[src/rtl/fetch_ctrl_pkg.sv]
// Shared types and defaults for the instruction fetch controller.
// The state encoding is visible on the debug state port, so it is fixed at 3 bits.
package fetch_ctrl_pkg;

  typedef enum logic [2:0] {
    BOOT     = 3'd0,
    RUN      = 3'd1,
    WAIT_MEM = 3'd2,
    STALL    = 3'd3,
    HALTED   = 3'd4
  } fetch_state_e;

  localparam int BOOT_CYCLES_DEFAULT = 2;

endpackage

[src/rtl/fetch_controller_sat_counter.sv]
// Saturating up-counter: counts enabled cycles and sticks at all-ones.
module sat_counter #(
  parameter int WIDTH = 8
) (
  input  logic             clock,
  input  logic             reset,
  input  logic             en,
  output logic [WIDTH-1:0] count
);

  localparam logic [WIDTH-1:0] MAX = '1;
  localparam logic [WIDTH-1:0] ONE = WIDTH'(1);

  always_ff @(posedge clock or negedge reset) begin
    if (!reset) begin
      count <= '0;
    end else if (en && (count != MAX)) begin
      count <= count + ONE;
    end
  end

endmodule

[src/rtl/fetch_controller.sv]
// Fetch-stage sequencer: drives the PC register enable/mux and the IF/ID flush,
// holding redirects that arrive while the PC cannot move.
//
// Handshake: a redirect is "applied" in exactly the cycle pc_select=1; the PC
// register loads new_pc on that rising edge and the IF/ID word is flushed.
module fetch_controller
  import fetch_ctrl_pkg::*;
#(
  parameter int WIDTH       = 8,
  parameter int BOOT_CYCLES = BOOT_CYCLES_DEFAULT
) (
  input  logic             clock,
  input  logic             reset,
  input  logic             branch_taken,
  input  logic [WIDTH-1:0] branch_target,
  input  logic             stall_req,
  input  logic             imem_ready,
  input  logic             halt,
  output logic             pc_enable,
  output logic             pc_select,
  output logic [WIDTH-1:0] new_pc,
  output logic             flush,
  output logic             if_valid,
  output logic [2:0]       state,
  output logic [7:0]       redirect_count
);

  localparam logic [3:0] BOOT_LAST = 4'(BOOT_CYCLES - 1);

  fetch_state_e     state_q, state_d;
  logic [3:0]       boot_cnt_q, boot_cnt_d;
  logic             pend_q, pend_d;
  logic [WIDTH-1:0] pend_tgt_q, pend_tgt_d;
  logic             redirect;
  logic [WIDTH-1:0] redirect_tgt;

  // A live branch is always newer than anything held in the pending register.
  assign redirect_tgt = branch_taken ? branch_target : pend_tgt_q;
  assign state        = state_q;

  always_ff @(posedge clock or negedge reset) begin
    if (!reset) begin
      state_q    <= BOOT;
      boot_cnt_q <= '0;
      pend_q     <= 1'b0;
      pend_tgt_q <= '0;
    end else begin
      state_q    <= state_d;
      boot_cnt_q <= boot_cnt_d;
      pend_q     <= pend_d;
      pend_tgt_q <= pend_tgt_d;
    end
  end

  always_comb begin
    state_d    = state_q;
    boot_cnt_d = boot_cnt_q;
    pend_d     = pend_q;
    pend_tgt_d = pend_tgt_q;
    redirect   = 1'b0;
    pc_enable  = 1'b0;
    pc_select  = 1'b0;
    new_pc     = '0;
    flush      = 1'b0;
    if_valid   = 1'b0;

    case (state_q)
      BOOT: begin
        flush = 1'b1;
        if (branch_taken) begin
          pend_d     = 1'b1;
          pend_tgt_d = branch_target;
        end
        if (boot_cnt_q == BOOT_LAST) state_d = RUN;
        else                         boot_cnt_d = boot_cnt_q + 4'd1;
      end
      RUN: begin
        if (branch_taken || pend_q) begin
          redirect = 1'b1;
        end else if (stall_req) begin
          state_d = STALL;
        end else if (!imem_ready) begin
          state_d = WAIT_MEM;
        end else if (halt) begin
          if_valid = 1'b1;
          state_d  = HALTED;
        end else begin
          pc_enable = 1'b1;
          if_valid  = 1'b1;
        end
      end
      STALL: begin
        if (branch_taken) begin
          redirect = 1'b1;
          state_d  = RUN;
        end else if (!stall_req) begin
          state_d = RUN;
        end
      end
      WAIT_MEM: begin
        // The held redirect is released in the first cycle memory is ready.
        if (imem_ready) begin
          state_d  = RUN;
          redirect = branch_taken || pend_q;
        end else if (branch_taken) begin
          pend_d     = 1'b1;
          pend_tgt_d = branch_target;
        end
      end
      HALTED: begin
        state_d = HALTED;
      end
      default: begin
        state_d = BOOT;
      end
    endcase

    if (redirect) begin
      pc_enable = 1'b1;
      pc_select = 1'b1;
      new_pc    = redirect_tgt;
      flush     = 1'b1;
      if_valid  = 1'b0;
      pend_d    = 1'b0;
    end
  end

  sat_counter #(.WIDTH(8)) u_redirect_cnt (
    .clock (clock),
    .reset (reset),
    .en    (redirect),
    .count (redirect_count)
  );

endmodule

[config.mk]
export PLATFORM = asap7
export DESIGN_NAME = fetch_controller
export DESIGN_NICKNAME = d
export VERILOG_FILES = /design/src/rtl/fetch_ctrl_pkg.sv /design/src/rtl/fetch_controller_sat_counter.sv /design/src/rtl/fetch_controller.sv
export SDC_FILE = /design/constraint.sdc
export NUM_CORES = 1
export LEC_CHECK = 0
export BUFFER_PORTS_ARGS = -buffer_cell BUFx2_ASAP7_75t_R
export CORE_MARGIN = 1.2
export CORE_UTILIZATION = 58
export CORNER = BC
export CTS_BUF_LIST = BUFx16f_ASAP7_75t_R
export DETAILED_ROUTE_END_ITERATION = 7
export GPL_TIMING_DRIVEN = 0
export HOLD_SLACK_MARGIN = 15.0
export PLACE_DENSITY_LB_ADDON = 0.05
export SYNTH_ARGS = -nofsm -noshare
export SYNTH_HDL_FRONTEND = slang
export SYNTH_SLANG_ARGS = --single-unit
[constraint.sdc]
# times in ps, capacitances in fF
create_clock -name clock -period 450 [get_ports clock]
set_input_delay 90 -clock clock [delete_from_list [all_inputs] [get_ports clock]]
set_output_delay 90 -clock clock [all_outputs]
set_load 5 [all_outputs]
==> impl_results.md, run 1 <==
* FP Rows at 21
* Cells along the critical path: BUFx2 > INVx2 > OA21x2 > NOR3x1 > BUFx2 > OA211x2 > BUFx2
* Final hold violation count at 0
* Util after Layout at about four fifths
* Max Slew Vio Count at 0
* Worst R2R Setup Slack at between 200 and 300 ps
* Worst R2R Start: state[1]$_DFFE_PN0P_
* Worst setup margin at between 100 and 150 ps
* CTS tree: done
* Nets@finish at 222
* Ant diodes at 0
* Number of global-route vias before repair at roughly 1500
* Ys Warns at 1
* Mapped Cells at approximately 140
* Pwr dens at 23200 nW/um2
* Combinational power share at a little under three fifths
* Launch point of the worst path: branch_taken
* Final Total Pwr at 601 uW
* Post-CTS setup buffer count at 0
* FMAX at 3.06 GHz
* Total GRT Usage at between 7 and 8%
* Crit path capture type: primary output
* RSZ-0062 raised after global routing: false
* WL per Instance at 1.56 um
* Total number of vias at 1501
* Synthesized flop and latch total at 24
* PortBufs at 36
* Vias per cell at 6.05
* Root buf cell: BUFx16f
* Clock Skews at around 1 ps
* Area of the die at 68.5 um2
* TNS Setup at 0 ps
* Wire length on M4 at slightly above 30 um
* Total CTS buffers at 3
* M2 wire length at 142 um
* CTS resizes at 0
* Place WS at 125 ps
* Worst-path fanout max at 10
* Slowest CP cell: OA211x2
* CTS Hold Bufs at 0
* WL M3 at just under 200 um
* Switch share at between 40% and 50%
* Worst setup endpoint: new_pc[1]
* CORE AREA at around 33 um2
* First-pass GRT wire length at 632 um
* Die width at between 8 and 9 um
* Synth Area per Inst at 0.139 um2
* DRT iter0 DRCs at 17
* Reg clk slew, reported paths at roughly 8.5 ps
* Final worst path period need at ~330 ps
* Share of cells above drive strength 1 at around two fifths
* Die height at about 8.3 um
* R2R depth at 4
* Leak at 0.0137 uW
* Layout area overhead at 29.0%
* Ports at 37
* Slew margin rel. at 75.5%
* Post-Syn Area at about 20 um2
* Status: finished clean
* Worst-Margin Slew at approximately 80 ps
* Sequential area share after synthesis at approximately 45%
* Int Power at about 360 uW
* Synth async-reset ratio at 100%
* Most frequent cell on the critical path: BUFx2
* DR pass1 iterations at 2
* Critical path arrival at between 200 and 250 ps
* Starting density of the core at between 60% and 70%
* Post-route DRC at 0
* Final Cell Area at about 26 um2
* Post-DP HPWL at 301 um
* Worst EP required at about 360 ps
* Max_cap viols at 0
* Antenna viol nets, final at 0
* Max clock buf depth at 2
* Largest net degree at the start of global routing at 25
* RePlAce Congestion at approximately 0.49
* Clock share of power at ~15%
* Gr ovfl total at 0
* Most used DFF post-synth: DFFASRHQNx1
* Placed Area at 24.9 um2
* P_sw at about 240 uW
* CTS Sinks at 24
* Setup Viol. Count Final at 0
* Distinct cells, synth at 29
* Worst VDD drop at ~0.02 V
* Final WL at 386 um
* CP Class: in -> out
* Clk Latency, worst-skew pair at around 28 ps
* Crit start category: input pin
* HP Class: reg -> reg
* Number of H-tree levels at 1
* Seq pwr share at 28.9%
* End of the worst register-to-register path: pend_tgt_q[0]$_DFFE_PN0P_
* Period utilisation layout at between 70% and 80%
* CP peak stage delay at roughly 32 ps
## cell type report
type                    count  area [um2]
plain buffers               5       0.379
clock buffers               3       0.962
fillers                   169        7.20
inverters                  19       0.875
multi-input cells          95        9.65
flip-flops and latches     24        9.10
well taps                  42        1.22
tie cells                  24        1.05
repair buffers             36        2.62
## cells in the mapped netlist, drive strengths merged (2+ instances only)
library cell / instances / area [um2]
DFFASRHQN: 24 / 9.10
NAND2: 21 / 1.84
INV: 19 / 0.875
OA21: 14 / 1.43
OR3: 9 / 0.787
AO21: 8 / 0.700
OA211: 8 / 0.933
BUF: 5 / 0.379
AND2: 4 / 0.408
AOI21: 4 / 0.467
NOR2: 4 / 0.350
OR2: 4 / 0.379
AND3: 3 / 0.262
OR4: 3 / 0.335
AND4: 2 / 0.204
AND5: 2 / 0.233
AOI22: 2 / 0.292
XOR2: 2 / 0.321
## placed cells by master (no fill, tap or decap), drive strengths merged
master,n
NOR2,4
NAND3,1
AND5,2
NAND2,21
NOR3,1
TIEHI,24
OA21,14
AO21,8
XNOR2,1
OR5,1
AOI21,4
INV,19
AND3,3
AND4,2
AOI22,2
DFFASRHQN,24
OR3,9
OR4,3
BUF,44
AND2,4
OA211,8
OAI21,1
XOR2,2
OR2,4
## flip-flops by register name (all words and copies together), names as in the netlist
signal,count
pend_q,1
boot_cnt_q,4
state,3
u_redirect_cnt.count,8
pend_tgt_q,8
## power groups by stage
stage                     sequential [uW]  clock (uW)  combinational, uW
after CTS                             174        89.5                340
after global routing                  176        91.6                352
after floorplan                       170           0                278
final                                 174        88.9                338
after global placement                173           0                333
after detailed placement              175           0                338
## cell families after synthesis
logic type | after synthesis | synth area share (%)
buf+inv | 24 | 6.25
flops | 24 | 45.4
simple gates | 55 | 26.1
other cells | 1 | 0.218
xor+xnor | 3 | 2.40
compound gates | 37 | 19.6
## metrics by stage
step           instances  hold WS [ps]
6_report             248          43.0
5_1_grt              248          44.4
4_1_cts              248          43.1
3_5_place_dp         245          42.9
3_3_place_gp         245          41.5
2_1_floorplan        167          40.1
## worst min-delay path by stage
stage	slack, ps	endpoint	from	cells past startpoint
5_1_grt	44	u_redirect_cnt.count[7]$_DFFE_PN0P_	u_redirect_cnt.count[7]$_DFFE_PN0P_	1
6_report	43	pend_q$_DFFE_PN0P_	pend_q$_DFFE_PN0P_	1
3_3_place_gp	42	pend_q$_DFFE_PN0P_	pend_q$_DFFE_PN0P_	1
2_1_floorplan	40	u_redirect_cnt.count[7]$_DFFE_PN0P_	u_redirect_cnt.count[7]$_DFFE_PN0P_	1
3_5_place_dp	43	u_redirect_cnt.count[7]$_DFFE_PN0P_	u_redirect_cnt.count[7]$_DFFE_PN0P_	1
4_1_cts	43	u_redirect_cnt.count[7]$_DFFE_PN0P_	u_redirect_cnt.count[7]$_DFFE_PN0P_	1
## critical path: cells and delay by family
kind                   cells  cell delay (ps)
and+or+nand+nor            1               12
AOI/OAI and AO/OA          2               53
buffers and inverters      4               78
## metal layers
| metal | GRT usage, % | vias to the layer above | share of wire, % |
|---|---|---|---|
| M2 | 14.5 | 808 | 37 |
| M6 | 0 | 0 | 0 |
| M4 | 2.25 | 21 | 8.0 |
| M7 | 0 | - | 0 |
| M3 | 15.2 | 85 | 51 |
| M5 | 2.72 | 0 | 4.4 |
| M1 | - | 587 | - |
No activity file was read; power rests on OpenSTA's default activity.
==> run 2: changes to the inputs <==
--- a/config.mk
+++ b/config.mk
@@ -7,7 +7,7 @@
 export LEC_CHECK = 0
 export BUFFER_PORTS_ARGS = -buffer_cell BUFx2_ASAP7_75t_R
 export CORE_MARGIN = 1.2
-export CORE_UTILIZATION = 58
+export CORE_UTILIZATION = 54
 export CORNER = BC
 export CTS_BUF_LIST = BUFx16f_ASAP7_75t_R
 export DETAILED_ROUTE_END_ITERATION = 7
==> constraint.sdc (replaced) <==
# times in ps, capacitances in fF
create_clock -name clock -period 340 [get_ports clock]
set_input_delay 68 -clock clock [delete_from_list [all_inputs] [get_ports clock]]
set_output_delay 68 -clock clock [all_outputs]
set_load 5 [all_outputs]
==> run 2 against run 1 <==
First-iteration DRC count grew to 2.6 times the previous value. Sequential power rose by 32%. Wire length up 3.6%. Cell area rose by 0.23%. Critical path type unchanged. Largest cell class unchanged. Highest routed layer unchanged.
==> impl_results.md, run 2 (same netlist as run 1, synthesis figures left out) <==
* Hold Crit Depth at 1 (unchanged)
* Crit path capture type: primary output
* HP Class: reg -> reg
* Period utilisation layout at 83.6%
* Worst VDD drop at 0.0102 V (-48%)
* Antenna viol nets, final at 0 (unchanged)
* Total of fill cells in the finished design at 191 (+13%)
* Launch point of the worst path: branch_taken
* Max_cap viols at 0 (unchanged)
* Slew margin rel. at 75.9% (+0.41 points)
* DRT iter0 DRCs at 45 (+28)
* Total CTS buffers at 3 (unchanged)
* RePlAce Congestion at 0.515 (+4.9%)
* Post-route DRC at 0 (unchanged)
* FP Rows at 22 (+4.8%)
* Area of the die at 72.1 um2 (+5.2%)
* CTS Sinks at 24 (unchanged)
* TNS Setup at 0 ps (unchanged)
* Worst R2R Start: u_redirect_cnt.count[0]$_DFFE_PN0P_
* Setup Viol. Count Final at 0 (unchanged)
* Ports at 37 (unchanged)
* Die height at 8.49 um (+2.6%)
* Starting density of the core at 55.8% (-4.8 points)
* Post-DP HPWL at 302 um (+0.23%)
* Worst-Margin Slew at 77.0 ps (-1.32 ps)
* Most frequent cells in the layout: 40 x BUFx2, 24 x DFFASRHQNx1, 24 x TIEHIx1
* Ant diodes at 0 (unchanged)
* Switch share at 40.8% (+0.13 points)
* Worst EP required at 272 ps (-88 ps)
* CP Class: in -> out
* First-pass GRT wire length at 669 um (+5.9%)
* Number of H-tree levels at 1 (unchanged)
* Seq pwr share at 28.9% (about the same)
* Die width at 8.49 um (+2.6%)
* Total number of vias at 1545 (+2.9%)
* Combinational power share at 56.2% (about the same)
* Clock share of power at 14.9% (about the same)
* Nets@finish at 222 (unchanged)
* Critical path arrival at 216 ps (-21 ps)
* Number of global-route vias before repair at 1516 (+2.2%)
* Reg clk slew, reported paths at 8 ps (about the same)
* Post-CTS setup buffer count at 0 (unchanged)
* Int Power at 472 uW (+32%)
* CORE AREA at 35.9 um2 (+8.6%)
* Commonest non-fill, non-tap cell in the layout: BUFx2
* Final WL at 400 um (+3.6%)
* Layout area overhead at 29.3%
* Clock Skews at 1.18 ps (+0.177 ps)
* Root buf cell: BUFx16f
* Final worst path period need at ~280 ps
* M2 wire length at 134 um (-5.6%)
* Share of cells above drive strength 1 at 39.8% (unchanged)
* P_sw at 325 uW (+33%)
* Wire length on M4 at 40 um (+29%)
* Leak at 0.0137 uW (unchanged)
* Status: finished clean
* Pwr dens at 30700 nW/um2 (+32%)
* Clk Latency, worst-skew pair at 29 ps (about the same)
* CTS resizes at 0 (unchanged)
* WL M3 at 206 um (+5.6%)
* Max clock buf depth at 2 (unchanged)
* Total GRT Usage at 7.39% (+0.25 points)
* R2R depth at 4 (unchanged)
* Gr ovfl total at 0 (unchanged)
* Worst hold path startpoint: pend_q$_DFFE_PN0P_
* Util after Layout at 72.2% (-6.1 points)
* Worst-path fanout max at 10 (unchanged)
* PortBufs at 36 (unchanged)
* Vias per cell at 6.18 (+2.1%)
* Top Registers: pend_tgt_q x8, u_redirect_cnt.count x8, boot_cnt_q x4
* Final hold violation count at 0 (unchanged)
* CTS tree: done
* Max Slew Vio Count at 0 (unchanged)
* FMAX at 3.52 GHz
* CTS Hold Bufs at 0 (unchanged)
* RSZ-0062 raised after global routing: false
* WL per Instance at 1.60 um (+2.8%)
* Largest net degree at the start of global routing at 25 (unchanged)
* Crit start category: input pin
* DR pass1 iterations at 2 (unchanged)
## run 2: cell counts in the layout (fill, tap and decap cells not counted)
No cell type changed its count.
## run 2: final timing paths
check                                                      end  slack, ps
setup / recovery                                     new_pc[7]         56
hold / removal                              pend_q$_DFFE_PN0P_         42
setup reg to reg           u_redirect_cnt.count[0]$_DFFE_PN0P_        147
hold reg to reg                             pend_q$_DFFE_PN0P_         42
max in group asynchronous            pend_tgt_q[5]$_DFFE_PN0P_        273
min in group asynchronous            pend_tgt_q[6]$_DFFE_PN0P_         50
## run 2: power by group through the flow
| stage | Clock, uW | Sequential, uW | Combinational [uW] |
|---|---|---|---|
| global route | 122 | 234 | 468 |
| floorplan | 0 | 225 | 368 |
| global placement | 0 | 229 | 441 |
| CTS | 119 | 231 | 449 |
| finish | 119 | 230 | 448 |
| detailed placement | 0 | 232 | 447 |
## run 2: final cells by class
class                           count  area, um2  share of cell area, %
Tap cell                           44       1.28                   4.95
Tie cell                           24       1.05                   4.05
Timing Repair Buffer               36       2.62                   10.1
Inverter                           19      0.875                   3.37
Multi-Input combinational cell     95       9.65                   37.2
Clock buffer                        3      0.962                   3.71
Buffer                              5      0.379                   1.46
Sequential cell                    24       9.10                   35.1
## run 2: through the flow
stage               hold slack [ps]  area, um2  total power [uW]  setup WS [ps]  std cells
floorplan                      40.1       21.1               593           87.5        167
global placement               41.5       25.0               671           58.7        247
detailed placement             42.2       25.0               679           58.0        247
CTS                            42.4       25.9               799           57.4        250
global route                   43.9       25.9               824           50.2        250
finish                         42.1       25.9               797           55.9        250
## run 2: routing by layer
layer	vias up	track usage, %	part of all wire [%]
M1	587	-	-
M2	828	14.8	34
M3	105	15.9	52
M4	25	2.19	10
M5	0	3.09	4.8
M6	0	0	0
M7	-	0	0
## run 2: worst max-delay path, stage by stage
cell and delay [ps]:
BUFx2 16, INVx2 18, OA21x2 22, NOR3x1 12, BUFx2 26, OA211x2 31, BUFx2 20
==> run 3: changes to the inputs <==
--- a/config.mk
+++ b/config.mk
@@ -7,7 +7,7 @@
 export LEC_CHECK = 0
 export BUFFER_PORTS_ARGS = -buffer_cell BUFx2_ASAP7_75t_R
 export CORE_MARGIN = 1.2
-export CORE_UTILIZATION = 54
+export CORE_UTILIZATION = 49
 export CORNER = BC
 export CTS_BUF_LIST = BUFx16f_ASAP7_75t_R
 export DETAILED_ROUTE_END_ITERATION = 7
==> constraint.sdc (replaced) <==
# times in ps, capacitances in fF
create_clock -name clock -period 250 [get_ports clock]
set_input_delay 50 -clock clock [delete_from_list [all_inputs] [get_ports clock]]
set_output_delay 50 -clock clock [all_outputs]
set_load 5 [all_outputs]
==> run 3 against run 2 <==
Flip-flop and latch count unchanged. First-iteration DRC count down 60%. Clock power up 40%. Die area up 7.3%. Sequential share of layout area down 1.6 points. Worst hold slack worse by 11 ps. Clock skew up 0.26 ps. Final cell count up 4.4%. Critical path type is now reg -> out. Critical endpoint unchanged. Largest cell class unchanged.
==> impl_results.md, run 3 (same netlist as run 1, synthesis figures left out) <==
* Number of H-tree levels at 1 (unchanged)
* Area of the die at 77.4 um2 (+7.3%)
* Period utilisation layout at 97.5%
* FMAX at 4.10 GHz
* Crit path capture type: primary output
* Antenna viol nets, final at 0 (unchanged)
* Placed Area at 25.0 um2 (+0.23%)
* PortBufs at 36 (unchanged)
* Die width at 8.80 um (+3.6%)
* CORE AREA at 39.2 um2 (+9.2%)
* Critical path arrival at 194 ps (-22 ps)
* CP Class: reg -> out
* Root buf cell: BUFx16f
* Leak at 0.0148 uW (+8.1%)
* Nets@finish at 230 (+3.6%)
* Max_cap viols at 0 (unchanged)
* Commonest non-fill, non-tap cell in the layout: BUFx2
* Total of fill cells in the finished design at 215 (+13%)
* Worst-path fanout max at 6 (-4)
* Share of cells above drive strength 1 at 42.8% (+3.0 points)
* Clock Skews at 1.44 ps (+0.257 ps)
* Total GRT Usage at 6.60% (-0.79 points)
* RePlAce Congestion at 0.493 (-4.2%)
* Top Registers: pend_tgt_q x8, u_redirect_cnt.count x8, boot_cnt_q x4
* Die height at 8.80 um (+3.6%)
* Worst-Margin Slew at 80.9 ps (+3.84 ps)
* Status: finished clean
* Pwr dens at 42700 nW/um2 (+39%)
* Post-route DRC at 0 (unchanged)
* CTS Sinks at 24 (unchanged)
* Worst EP required at 200 ps (-72 ps)
* Crit start category: flip-flop
* HP Class: in -> async
* Largest net degree at the start of global routing at 25 (unchanged)
* DRT iter0 DRCs at 18 (-60%)
* Setup Viol. Count Final at 0 (unchanged)
* Worst setup margin at 6.15 ps (-49.8 ps)
* Register area at 9.10 um2 (unchanged)
* R2R depth at 7 (+3)
* Number of global-route vias before repair at 1492 (-1.6%)
* Slew margin rel. at 74.7% (-1.2 points)
* First-pass GRT wire length at 654 um (-2.2%)
* Vias per cell at 6.10 (-1.2%)
* FP Rows at 23 (+4.5%)
* Place WS at 3.32 ps (-54.7 ps)
* Final WL at 422 um (+5.5%)
* Reg clk slew, reported paths at 9 ps (about the same)
* Clk Latency, worst-skew pair at 29 ps (about the same)
* Ports at 37 (unchanged)
* Total CTS buffers at 3 (unchanged)
* Most frequent cells in the layout: 32 x BUFx2, 24 x DFFASRHQNx1, 24 x TIEHIx1
* Post-DP HPWL at 304 um (+0.70%)
* Final Cell Area at 27.2 um2 (+4.8%)
* Starting density of the core at 51.1% (-4.7 points)
* Total number of vias at 1593 (+3.1%)
* RSZ-0062 raised after global routing: false
* Final hold violation count at 0 (unchanged)
* Multi-input logic area at 9.78 um2 (+1.4%)
* Final Total Pwr at 1160 uW (+46%)
* Final worst path period need at 244 ps
* DR pass1 iterations at 4 (+2)
* Max clock buf depth at 2 (unchanged)
* CTS tree: done
* Max Slew Vio Count at 0 (unchanged)
* Worst VDD drop at 0.0122 V (+20%)
* Gr ovfl total at 0 (unchanged)
* Layout area overhead at 35.5%
* Ant diodes at 0 (unchanged)
* WL per Instance at 1.62 um (+1.1%)
run 3: cell count changes in the layout (fill, tap and decap cells not counted), sizes merged:
| cell | before | now |
|---|---|---|
| BUF | 44 | 52 |
| INV | 19 | 20 |
run 3: timing repair:
item / CTS / global route
setup buffers: 0 / 7
hold buffers: 0 / 0
gates cloned: 0 / 1
pin swaps: 0 / 0
resized for setup: 2 / 11
endpoints found under the setup margin: 8 / 9
run 3: metrics by stage:
step | hold slack, ps | TNS (ps) | cells | utilization [%]
CTS | 33.3 | -20.6 | 253 | 66.4
detailed placement | 42.3 | 0 | 249 | 63.8
floorplan | 33.1 | 0 | 167 | -
global placement | 41.5 | 0 | 249 | 63.8
global route | 33.6 | 0 | 261 | 69.2
finish | 31.0 | 0 | 261 | 69.2
run 3: worst paths after layout:
kind	from	slack, ps	to
hold reg to reg	pend_q$_DFFE_PN0P_	42	pend_q$_DFFE_PN0P_
max in group asynchronous	reset	201	boot_cnt_q[1]$_DFFE_PN0P_
setup reg to reg	state[0]$_DFFE_PN0P_	56	boot_cnt_q[3]$_DFFE_PN0P_
min in group clock	branch_target[3]	36	pend_tgt_q[3]$_DFFE_PN0P_
setup / recovery	state[0]$_DFFE_PN0P_	6	new_pc[7]
hold / removal	reset	31	u_redirect_cnt.count[2]$_DFFE_PN0P_
run 3: layout make-up:
| cell class | instances | area share, % |
|---|---|---|
| clock buffers | 3 | 3.54 |
| well taps | 46 | 4.94 |
| repair buffers | 44 | 12.6 |
| flip-flops and latches | 24 | 33.5 |
| clock inverters | 1 | 0.215 |
| plain buffers | 5 | 2.15 |
| tie cells | 24 | 3.86 |
| inverters | 19 | 3.22 |
| multi-input cells | 95 | 36.0 |
run 3: power by group:
group	switching, uW	total [uW]	internal [uW]
Sequential	65.6	312	247
Clock	56.1	167	111
Combinational	343	682	339
run 3: routing by layer:
metal	up-vias	global-route usage, %	wire length [um]
M7	-	0	0
M6	0	0	0
M5	0	2.28	15
M4	23	2.67	37
M3	83	13.7	214
M2	884	13.6	155
M1	603	-	-
run 3: worst max-delay path, cell delays in order, from the launching register on:
cell         delay, ps
DFFASRHQNx1         42
BUFx6f              18
NOR2x1               7
OA21x2              21
NOR3x2              15
BUFx6f              16
OA211x2             24
BUFx2               20
